--- config.mk ---
export PLATFORM = ihp-sg13g2
export DESIGN_NAME = uart_rx_fifo
export DESIGN_NICKNAME = d
export VERILOG_FILES = /design/src/rtl/uart_rx_fifo.sv
export SDC_FILE = /design/constraint.sdc
export NUM_CORES = 1
export LEC_CHECK = 0
export ABC_AREA = 1
export BUFFER_PORTS_ARGS = -buffer_cell sg13g2_buf_2
export CAP_MARGIN = 40
export CORE_MARGIN = 25
export CORE_UTILIZATION = 50
export DETAILED_ROUTE_END_ITERATION = 8
export PLACE_DENSITY = 0.72
export SYNTH_ARGS = -nofsm -noshare
export SYNTH_HDL_FRONTEND = slang
export SYNTH_SLANG_ARGS = --single-unit
export TNS_END_PERCENT = 10
--- constraint.sdc ---
create_clock -name clk50m -period 1.1 [get_ports clk50m]
set_input_delay 0.055 -clock clk50m [delete_from_list [all_inputs] [get_ports clk50m]]
set_output_delay 0.055 -clock clk50m [all_outputs]
set_load 0.01 [all_outputs]
--- src/rtl/uart_rx_fifo.sv ---
// uart_rx_fifo: turns UART receiver level flags into byte pushes and error
// events, buffering bytes in a first-word-fall-through FIFO.
//
// Ports:
//   clk50m    system clock, rising edge
//   rst       synchronous reset, active-high (priority over clear)
//   rx_data   received byte, valid while rx_ready is high
//   rx_ready  receiver "byte done" level flag (rising edge = push)
//   rx_error  receiver "framing error" level flag (rising edge = error)
//   clear     synchronous flush of FIFO and statistics
//   m_data    head-of-FIFO byte, meaningful while m_valid
//   m_valid   FIFO not empty
//   m_ready   consumer takes m_data this cycle
//   level     number of stored bytes, 0..DEPTH
//   full      level == DEPTH
//   overflow  sticky: a byte was dropped because the FIFO was full
//   err_cnt   saturating count of framing errors
module uart_rx_fifo #(
    parameter int DEPTH = 16,
    parameter int ERR_W = 8
) (
    input  logic                   clk50m,
    input  logic                   rst,
    input  logic [7:0]             rx_data,
    input  logic                   rx_ready,
    input  logic                   rx_error,
    input  logic                   clear,
    output logic [7:0]             m_data,
    output logic                   m_valid,
    input  logic                   m_ready,
    output logic [$clog2(DEPTH):0] level,
    output logic                   full,
    output logic                   overflow,
    output logic [ERR_W-1:0]       err_cnt
);

    localparam int AW = $clog2(DEPTH);

    logic [AW:0] wr_ptr;
    logic [AW:0] rd_ptr;
    logic [7:0]  mem [DEPTH];

    logic rdy_q;
    logic err_q;
    logic push;
    logic err_ev;
    logic pop;
    logic wr_en;
    logic flush;

    // Reset forces the history high so a flag already asserted when
    // reset releases is not mistaken for a fresh edge. clear leaves the
    // history sampling so it cannot manufacture an event either.
    always_ff @(posedge clk50m) begin
        if (rst) begin
            rdy_q <= 1'b1;
            err_q <= 1'b1;
        end else begin
            rdy_q <= rx_ready;
            err_q <= rx_error;
        end
    end

    assign push   = rx_ready & ~rdy_q;
    assign err_ev = rx_error & ~err_q;
    assign flush  = rst | clear;

    // Extra pointer bit distinguishes full from empty.
    assign m_valid = (wr_ptr != rd_ptr);
    assign full    = ((wr_ptr ^ rd_ptr) == {1'b1, {AW{1'b0}}});
    assign level   = wr_ptr - rd_ptr;
    assign m_data  = mem[rd_ptr[AW-1:0]];

    // A pop in the same cycle frees the slot a full-FIFO push needs.
    assign pop   = m_valid & m_ready;
    assign wr_en = push & (~full | pop);

    always_ff @(posedge clk50m) begin
        if (flush) begin
            wr_ptr   <= '0;
            rd_ptr   <= '0;
            overflow <= 1'b0;
        end else begin
            if (wr_en) begin
                wr_ptr <= wr_ptr + 1'b1;
            end
            if (pop) begin
                rd_ptr <= rd_ptr + 1'b1;
            end
            if (push & ~wr_en) begin
                overflow <= 1'b1;
            end
        end
    end

    always_ff @(posedge clk50m) begin
        if (~flush & wr_en) begin
            mem[wr_ptr[AW-1:0]] <= rx_data;
        end
    end

    always_ff @(posedge clk50m) begin
        if (flush) begin
            err_cnt <= '0;
        end else if (err_ev && (err_cnt != {ERR_W{1'b1}})) begin
            err_cnt <= err_cnt + 1'b1;
        end
    end

endmodule

==> key figures, run 1 <==
Run status
  – Status: complete, but fails checks
  – Failing checks: max-fanout violations, negative setup slack

Detailed routing
  – Aggregate routed wire length: 34,000 um
  – DR vias/cell: 5.66
  – Antenna Nets Post-Route: 0
  – DR vias: 7,905
  – Iter 0 DRT Violations: 469
  – WL/cell: 24.3 um
  – DR DRC count: 0
  – First-pass DRT Iterations: 4

Timing
  – Final max-slew violation count: 0
  – Max-fanout violation count: 1
  – RSZ-0062 raised after global routing: true
  – Worst setup margin: -0.334 ns
  – Final setup viols: 156
  – Max-Slew Margin vs Limit: 0.909
  – Final Skew: 0.0115 ns
  – Min Clock Period, post-route: 1.43 ns
  – Slew @ Worst Pin: 0.229 ns
  – Period Utilization, post-route: 1.30
  – Max frequency: 697 MHz
  – Setup_tns: -27.58 ns
  – Final hold vios: 0
  – Tightest hold margin: 0.0466 ns

Floorplan
  – Die Y: 222 um
  – Boundary Pins: 38
  – Core area: 29,100 sq um
  – Tapcells: 0
  – Site Rows: 45
  – Initial core utilization: 0.507
  – Die width: 222 um
  – Die ar.: 49,200 sq um

Logic synthesis
  – Syn Std Cell Area: 14,700 sq um
  – Sequential share of the synthesized area: 0.508
  – Syn. warnings: 1
  – Distinct cells, synth: 22
  – Post-synthesis cell count: 1,019
  – #FFs+latches synth: 153
  – Main flop type after synthesis: dfrbpq_1
  – Mapped Avg Cell Area: 14.5 sq um

Global route
  – Pin count of the biggest net entering global routing: 17
  – Global-route wire length before repair: 51,700 um
  – Initial antenna violation count: 0
  – Total track usage: 0.0925
  – Vias in the first global route: 7,763
  – Gr ovfl total: 0

CTS
  – CTS tree: built
  – Cts bufs inserted: 49
  – Root Buffer: buf_8
  – Clk pin slew, worst setup/hold paths: 0.03 ns
  – CTS Sinks: 153
  – Worst-Skew Late Latency: 0.38 ns
  – Htree depth: 5
  – Maximum clock path buffer count: 3

Pwr
  – Overall power: 14.5 mW
  – P_leak: 714 nW
  – Pwr/cell area: 723 nW/um^2
  – Worst IR Drop VDD: 26.8 mV

Finish
  – Area of the multi-input gates: 6270 sq um
  – Share of cells above drive strength 1: 0.218
  – Area growth syn-to-layout: 36.3%
  – N_diodes: 0
  – Fillers: 1,377
  – Seq. cell area: 7500 sq um
  – Layout Cells excl Fill: 1,397
  – Final #Nets: 1,406

Critical path
  – Critical path startpoint category: flip-flop
  – Setup CP Type: flip-flop to output port
  – Worst Setup End Kind: output port
  – Worst EP required: 1.04 ns
  – CP arrival: 1.38 ns
  – CP Max Fanout: 8

Place
  – Placed Cells incl. Taps: 1,305
  – Port bufs: 37
  – Dpl hpwl: 24,300 um
  – Final RePlAce weighted congestion: 0.489

Min path
  – Worst min path class: input port to flip-flop

Job
  – Max Cap Viol: 0
through the flow:
| step | instance area [sq um] | util | setup slack (ns) |
|---|---|---|---|
| after floorplan | 15800 | - | -0.0915 |
| after global placement | 17300 | 0.594 | -0.227 |
| after detailed placement | 17300 | 0.594 | -0.278 |
| final | 20100 | 0.691 | -0.334 |
| after CTS | 19500 | 0.672 | -0.351 |
| after global routing | 20100 | 0.691 | -0.447 |
cells in the mapped netlist, types with 10 or more instances:
library cell,number,area (sq um)
o21ai_1,74,671
nor2_1,27,196
nand3_1,177,1610
nand2_2,16,174
inv_1,83,452
nor3_1,10,90.7
nand2b_1,24,218
nand2_1,287,2080
buf_8,16,377
dfrbpq_1,153,7500
a21oi_1,63,572
buf_1,52,377
kinds of logic after synthesis:
kind of cell / Yosys count / share of synthesized area
AO/OA/AOI/OAI: 138 / 0.0851
buffers and inverters: 162 / 0.0899
other: 1 / 0.000492
flip-flops: 153 / 0.508
XOR/XNOR: 12 / 0.0118
AND/OR/NAND/NOR: 553 / 0.304
state kept, by name, indices dropped and copies added (netlist names), named ones only:
| name | flops |
|---|---|
| err_cnt | 8 |
| wr_ptr | 5 |
| mem | 128 |
| overflow | 1 |
| err_q | 1 |
| rdy_q | 1 |
| rd_ptr | 5 |
worst max-delay path, stage by stage (launching register included):
cell,delay (ns)
dfrbpq_2,0.22
buf_8,0.10
buf_8,0.08
buf_16,0.07
a21oi_2,0.08
o21ai_1,0.08
nand3_1,0.06
nand3_1,0.13
nand2_1,0.09
buf_2,0.10
layout make-up:
| cell class | instances | area share |
|---|---|---|
| Timing Repair Buffer | 247 | 0.158 |
| Multi-Input combinational cell | 703 | 0.312 |
| Clock buffer | 49 | 0.0749 |
| Sequential cell | 153 | 0.374 |
| Inverter | 85 | 0.0237 |
| Clock inverter | 7 | 0.00190 |
| Tie cell | 153 | 0.0553 |
report_power, final:
part | internal, mW | switching, mW
clock | 4.33 | 1.95
combinational | 0.217 | 0.343
sequential | 7.65 | 0.0378
timing repair:
item | in CTS | in global routing
setup buffers | 7 | 15
resized for setup | 80 | 74
pin swaps | 40 | 55
setup endpoints to repair | 160 | 165
hold buffers | 14 | 0
hold endpoints to repair | 65 | 0
worst paths after layout:
kind,from,endpoint,slack [ns],cells after the start
setup / recovery,flip-flop,m_data[5],-0.33,9
hold reg to reg,mem[4][6],mem[4][6],0.28,2
setup reg to reg,rd_ptr[3],mem[2][0],-0.23,12
hold / removal,rst,wr_ptr[2],0.05,5
layer usage:
layer,global-route usage,wire (um)
Metal2,0.236,17900
Metal5,0,63
Metal4,0.00516,2060
Metal3,0.140,13900
layout by cell type, fill, tap and decap left out, drive strengths merged:
cell / synthesis / layout
a22oi: 1 / 1
nor2b: 11 / 11
o21ai: 74 / 74
dlygate4sd3: 0 / 14
nand3: 177 / 177
buf: 77 / 282
nor3: 10 / 10
a21oi: 63 / 63
xnor2: 8 / 8
nor2: 28 / 28
tiehi: 1 / 153
xor2: 4 / 4
inv: 85 / 92
nand2: 303 / 303
nand2b: 24 / 24
dfrbpq: 153 / 153
Power figures use the tool's default switching activity.
==> run 2: changes to the inputs <==
- CORE_UTILIZATION: 50 -> 55
- PLACE_DENSITY: 0.72 -> 0.78
==> key figures, run 2 (synthesized netlist as in run 1, its figures left out) <==
Run status
  – Status: complete, but fails checks (unchanged)
  – Failing checks: max-fanout violations, negative setup slack (unchanged)

Finish
  – N_diodes: 0 (unchanged)
  – Area growth syn-to-layout: 37.3% (was 36.3%)
  – Most frequent cells in the layout: nand2_1 (234), nand3_1 (177), tiehi (153), dfrbpq_1 (145), buf_1 (97) (was nand2_1 (234), nand3_1 (177), tiehi (153), dfrbpq_1 (148), buf_1 (92))
  – Share of cells above drive strength 1: 0.218 (about the same)
  – Final #Nets: 1,410 (was 1,406)
  – Number of flip-flops in the largest register: 128 (unchanged)
  – Final core occ: 0.781 (was 0.691)
  – Leading cell type in the layout, fill and taps excluded: nand2_1 (unchanged)

Floorplan
  – Die ar.: 45,700 sq um (was 49,200 sq um)
  – Boundary Pins: 38 (unchanged)
  – Die Y: 214 um (was 222 um)
  – Die width: 214 um (was 222 um)
  – Tapcells: 0 (unchanged)
  – Initial core utilization: 0.569 (was 0.507)
  – Site Rows: 42 (was 45)
  – Core area: 25,900 sq um (was 29,100 sq um)

Global route
  – Vias in the first global route: 7,775 (was 7,763)
  – Pin count of the biggest net entering global routing: 17 (unchanged)
  – Gr ovfl total: 0 (unchanged)
  – Total track usage: 0.0998 (was 0.0925)
  – Global-route wire length before repair: 52,100 um (was 51,700 um)
  – Initial antenna violation count: 0 (unchanged)

Timing
  – RSZ-0062 raised after global routing: true (unchanged)
  – Final setup viols: 158 (was 156)
  – Final Skew: 0.00600 ns (was 0.0115 ns)
  – Min Clock Period, post-route: 1.52 ns (was 1.43 ns)
  – Max-fanout violation count: 1 (unchanged)
  – Final max-slew violation count: 0 (unchanged)
  – Max frequency: 658 MHz (was 697 MHz)
  – Slew @ Worst Pin: 0.220 ns (was 0.229 ns)
  – Final hold vios: 0 (unchanged)
  – Worst setup margin: -0.419 ns (was -0.334 ns)
  – Max-Slew Margin vs Limit: 0.912 (was 0.909)
  – Period Utilization, post-route: 1.38 (was 1.30)

CTS
  – Cts bufs inserted: 49 (unchanged)
  – Maximum clock path buffer count: 3 (unchanged)
  – CTS tree: built (unchanged)
  – CTS Sinks: 153 (unchanged)
  – Htree depth: 5 (unchanged)
  – Worst-Skew Late Latency: 0.37 ns (was 0.38 ns)
  – Clk pin slew, worst setup/hold paths: 0.03 ns (about the same)
  – Root Buffer: buf_8 (unchanged)

Critical path
  – CP Max Fanout: 8 (unchanged)
  – CP arrival: 1.46 ns (was 1.38 ns)
  – Most used cell along the critical path: nand3_1
  – Worst EP required: 1.04 ns (about the same)
  – CP top delay family: simple AND/OR/NAND/NOR gates (was buffers and inverters)
  – Critical path startpoint category: flip-flop (unchanged)
  – WP buf/inv: 4 (unchanged)
  – Setup CP Type: flip-flop to output port (unchanged)
  – Slowest CP cell: dfrbpq_2 (unchanged)
  – Worst path cell trace: inv_4, buf_16, buf_8, nand2b_1, nand3_1, nand3_1, nand3_1, nand2_1, buf_2 (was buf_8, buf_8, buf_16, a21oi_2, o21ai_1, nand3_1, nand3_1, nand2_1, buf_2)
  – Crit path largest cell delay: 0.27 ns (was 0.22 ns)
  – Worst Setup End Kind: output port (unchanged)

Place
  – Final RePlAce weighted congestion: 0.500 (was 0.489)
  – Port bufs: 37 (unchanged)
  – Dpl hpwl: 23,600 um (was 24,300 um)

Detailed routing
  – WL/cell: 26.0 um (was 24.3 um)
  – First-pass DRT Iterations: 5 (was 4)
  – DR vias/cell: 5.88 (was 5.66)
  – DR DRC count: 0 (unchanged)
  – Aggregate routed wire length: 36,400 um (was 34,000 um)
  – DR vias: 8,235 (was 7,905)
  – Iter 0 DRT Violations: 631 (was 469)
  – Antenna Nets Post-Route: 0 (unchanged)

Pwr
  – Pwr/cell area: 719 nW/um^2 (was 723 nW/um^2)
  – Worst IR Drop VDD: 11.3 mV (was 26.8 mV)
  – Overall power: 14.5 mW (about the same)
  – P_leak: 527 nW (was 714 nW)

Min path
  – Worst min path class: input port to flip-flop (unchanged)

Job
  – Max Cap Viol: 0 (unchanged)
## run 2: changes by cell type in the layout (fill, tap and decap cells not counted), moves of 2 or more
cell,change
dfrbpq_2,+3
dfrbpq_1,-3
nor2_1,-2
a21oi_2,-7
buf_4,+2
a21oi_1,+7
buf_2,-9
inv_1,-2
buf_1,+5
nor2_2,+2
buf_8,+6
## run 2: worst reg2reg max path, stage by stage (launching register included)
cell and delay, ns:
dfrbpq_2 0.19, xnor2_1 0.10, buf_2 0.09, nand2_2 0.04, nor2_2 0.04, nand3_1 0.05
nand3_1 0.10, buf_4 0.11, buf_2 0.08, nor2b_2 0.06, buf_8 0.11, buf_16 0.08
nand2_2 0.11, nand2_1 0.07, nand2_1 0.06
## run 2: final timing paths
check,start,to,slack (ns),cells after the start
hold / removal,clear,wr_ptr[4],0.14,5
setup reg to reg,wr_ptr[1],mem[2][1],-0.33,14
hold reg to reg,mem[6][2],mem[6][2],0.29,2
setup / recovery,flip-flop,m_data[5],-0.42,9
## run 2: area by class of cell
| cell class | instances | area, sq um |
|---|---|---|
| repair buffers | 251 | 3340 |
| flip-flops and latches | 153 | 7510 |
| clock inverters | 7 | 38.1 |
| multi-input cells | 703 | 6250 |
| fillers | 1025 | 5680 |
| inverters | 85 | 483 |
| clock buffers | 49 | 1500 |
| tie cells | 153 | 1110 |
## run 2: metrics by stage
stage                     hold slack (ns)  setup TNS (ns)  setup WS [ns]  instances  instance area, sq um
after detailed placement            0.246          -31.69         -0.283       1307                 17300
after global routing                0.133          -51.15         -0.505       1401                 20200
after floorplan                     0.158           -9.69        -0.0915       1171                 15800
after global placement              0.231          -20.93         -0.195       1307                 17300
final                               0.144          -39.92         -0.419       1401                 20200
after CTS                          0.0538          -27.08         -0.366       1387                 19600
## run 2: power breakdown
group          total [mW]  internal (mW)  switching [mW]
clock                6.29           4.33            1.96
sequential           7.68           7.65          0.0329
combinational       0.564          0.218           0.346
## run 2: repair_timing
item | in CTS | in global routing
setup endpoints to repair | 164 | 165
hold endpoints to repair | 57 | 0
hold buffers | 13 | 0
pin swaps | 37 | 38
setup buffers | 11 | 16
gates resized for setup | 87 | 84
## run 2: layer usage
metal,global-route usage,wire [um],vias up
Metal4,0.00733,3580,13
Metal5,0,66,-
Metal2,0.259,18600,3700
Metal3,0.146,14100,497
Metal1,-,-,4025
==> run 3: changes to the inputs <==
- CORE_MARGIN: 25 -> not set
- SETUP_SLACK_MARGIN: not set -> 0.3
==> key figures, run 3 (synthesized netlist as in run 1, its figures left out) <==
Finish
  – Number of flip-flops in the largest register: 128 (unchanged)
  – Share of cells above drive strength 1: 0.228 (was 0.218)
  – Post-route design area: 20,300 sq um (was 20,200 sq um)
  – Area growth syn-to-layout: 37.9% (was 37.3%)
  – Final #Nets: 1,423 (was 1,410)
  – N_diodes: 0 (unchanged)
  – Most frequent cells in the layout: nand2_1 (238), nand3_1 (177), tiehi (153), dfrbpq_1 (141), buf_1 (100) (was nand2_1 (234), nand3_1 (177), tiehi (153), dfrbpq_1 (145), buf_1 (97))
  – Leading cell type in the layout, fill and taps excluded: nand2_1 (unchanged)

Timing
  – Tightest hold margin: 0.0966 ns (was 0.144 ns)
  – Period Utilization, post-route: 1.36 (was 1.38)
  – Min Clock Period, post-route: 1.50 ns (was 1.52 ns)
  – RSZ-0062 raised after global routing: true (unchanged)
  – Final hold vios: 0 (unchanged)
  – Final setup viols: 160 (was 158)
  – Final Skew: 0.00766 ns (was 0.00600 ns)
  – Worst setup margin: -0.400 ns (was -0.419 ns)
  – Slew @ Worst Pin: 0.303 ns (was 0.220 ns)
  – Setup_tns: -46.12 ns (was -39.92 ns)
  – Final max-slew violation count: 0 (unchanged)
  – Max frequency: 667 MHz (was 658 MHz)
  – Max-fanout violation count: 1 (unchanged)
  – Max-Slew Margin vs Limit: 0.879 (was 0.912)

CTS
  – Root Buffer: buf_8 (unchanged)
  – Cts bufs inserted: 49 (unchanged)
  – Htree depth: 5 (unchanged)
  – CTS Sinks: 153 (unchanged)
  – Maximum clock path buffer count: 3 (unchanged)
  – Clk pin slew, worst setup/hold paths: 0.03 ns (about the same)
  – CTS tree: built (unchanged)
  – Worst-Skew Late Latency: 0.38 ns (was 0.37 ns)

Global route
  – Pin count of the biggest net entering global routing: 17 (unchanged)
  – Initial antenna violation count: 0 (unchanged)
  – Global-route wire length before repair: 50,800 um (was 52,100 um)
  – Vias in the first global route: 7,682 (was 7,775)
  – Gr ovfl total: 0 (unchanged)
  – Total track usage: 0.112 (was 0.0998)

Critical path
  – Worst R2R End: mem[8][5] (was mem[2][1])
  – CP Max Fanout: 8 (unchanged)
  – CP arrival: 1.74 ns (was 1.46 ns)
  – Most used cell along the critical path: nand2_2 (was nand3_1)
  – R2R setup slack: -0.40 ns (was -0.33 ns)
  – Crit path largest cell delay: 0.19 ns (was 0.27 ns)
  – Worst path cell trace: xnor2_1, buf_1, nand2_2, nor2_2, nand3_1, nand3_1, buf_4, nor2b_2, buf_8, buf_16, nand2_2, nand2_2, nand2_1 (was inv_4, buf_16, buf_8, nand2b_1, nand3_1, nand3_1, nand3_1, nand2_1, buf_2)
  – Worst EP required: 1.34 ns (was 1.04 ns)
  – Worst Setup End Kind: flip-flop (was output port)
  – Critical path startpoint category: flip-flop (unchanged)
  – Worst reg2reg path depth: 13 (was 14)
  – Slowest CP cell: dfrbpq_2 (unchanged)
  – Setup CP Type: flip-flop to flip-flop (was flip-flop to output port)
  – Worst R2R Start: rd_ptr[1] (was wr_ptr[1])

Detailed routing
  – Iter 0 DRT Violations: 666 (was 631)
  – DR vias: 8,280 (was 8,235)
  – Aggregate routed wire length: 36,100 um (was 36,400 um)
  – Antenna Nets Post-Route: 0 (unchanged)
  – DR vias/cell: 5.86 (was 5.88)
  – Metal4 Routed Length: 3630 um (was 3580 um)
  – DR DRC count: 0 (unchanged)
  – DR WL Metal3: 14,100 um (about the same)
  – WL/cell: 25.5 um (was 26.0 um)
  – First-pass DRT Iterations: 5 (unchanged)
  – Metal2 Wirelength: 18,400 um (was 18,600 um)

Floorplan
  – Die Y: 199 um (was 214 um)
  – Initial core utilization: 0.569 (unchanged)
  – Site Rows: 42 (unchanged)
  – Boundary Pins: 38 (unchanged)
  – Tapcells: 0 (unchanged)
  – Core area: 25,900 sq um (unchanged)
  – Die ar.: 39,500 sq um (was 45,700 sq um)
  – Die width: 199 um (was 214 um)

Place
  – Placed inst area: 17,300 sq um (about the same)
  – Final RePlAce weighted congestion: 0.491 (was 0.500)
  – Port bufs: 37 (unchanged)
  – Dpl hpwl: 22,800 um (was 23,600 um)
  – Dpl ws: -0.270 ns (was -0.283 ns)

Run status
  – Failing checks: max-fanout violations, negative setup slack (unchanged)
  – Status: complete, but fails checks (unchanged)

Min path
  – Number of cells on the worst hold path: 6 (was 5)
  – Min-delay src: rx_ready (was clear)
  – Worst min path class: input port to flip-flop (unchanged)
  – Min-Delay Endpoint: overflow (was wr_ptr[4])

Pwr
  – Worst IR Drop VDD: 19.0 mV (was 11.3 mV)
  – Overall power: 14.5 mW (about the same)
  – Pwr/cell area: 715 nW/um^2 (was 719 nW/um^2)
  – P_leak: 527 nW (about the same)

Job
  – Max Cap Viol: 0 (unchanged)
-- run 3: area by class of cell --
class                   instances  area [sq um]
clock buffers                  49          1500
clock inverters                 7          38.1
fillers                       998          5590
inverters                      85           484
multi-input cells             703          6260
flip-flops and latches        153          7520
tie cells                     153          1110
repair buffers                264          3410
-- run 3: worst max-delay path: cells and delay by family (launching register included) --
| family | cells | cell delay (ns) |
|---|---|---|
| flops | 1 | 0.19 |
| buf+inv | 4 | 0.42 |
| simple gates | 8 | 0.63 |
| xor+xnor | 1 | 0.12 |
-- run 3: timing repair --
item / CTS / global route
hold buffers: 13 / 0
pin swaps: 52 / 52
gates cloned: 0 / 0
hold endpoints to repair: 60 / 0
endpoints found under the setup margin: 167 / 171
gates resized for setup: 93 / 83
setup buffers: 15 / 16
-- run 3: stage by stage --
| stage | std cells | utilization |
|---|---|---|
| after global placement | 1314 | 0.669 |
| after floorplan | 1171 | - |
| after global routing | 1414 | 0.784 |
| after detailed placement | 1314 | 0.669 |
| after CTS | 1398 | 0.761 |
| final | 1414 | 0.784 |
-- run 3: layer usage --
metal   up-vias  part of all wire  track usage
Metal1     4035                 -            -
Metal2     3725              0.51        0.292
Metal3      515              0.39        0.165
Metal4        5              0.10      0.00527
Metal5        -            0.0012            0
-- run 3: how the worst max path moves through the flow --
stage	from	end	slack, ns
2_1_floorplan	wr_ptr[1]	mem[0][0]	-0.09
3_3_place_gp	rd_ptr[3]	mem[14][3]	-0.18
3_5_place_dp	rd_ptr[3]	mem[12][5]	-0.27
4_1_cts	flip-flop	m_data[5]	-0.34
5_1_grt	flip-flop	m_data[5]	-0.52
6_report	rd_ptr[1]	mem[8][5]	-0.40
-- run 3: power breakdown --
part	total, mW	internal (mW)	switching [mW]
clock	6.31	4.33	1.98
combinational	0.541	0.210	0.331
sequential	7.69	7.65	0.0329
total	14.5	12.2	2.34
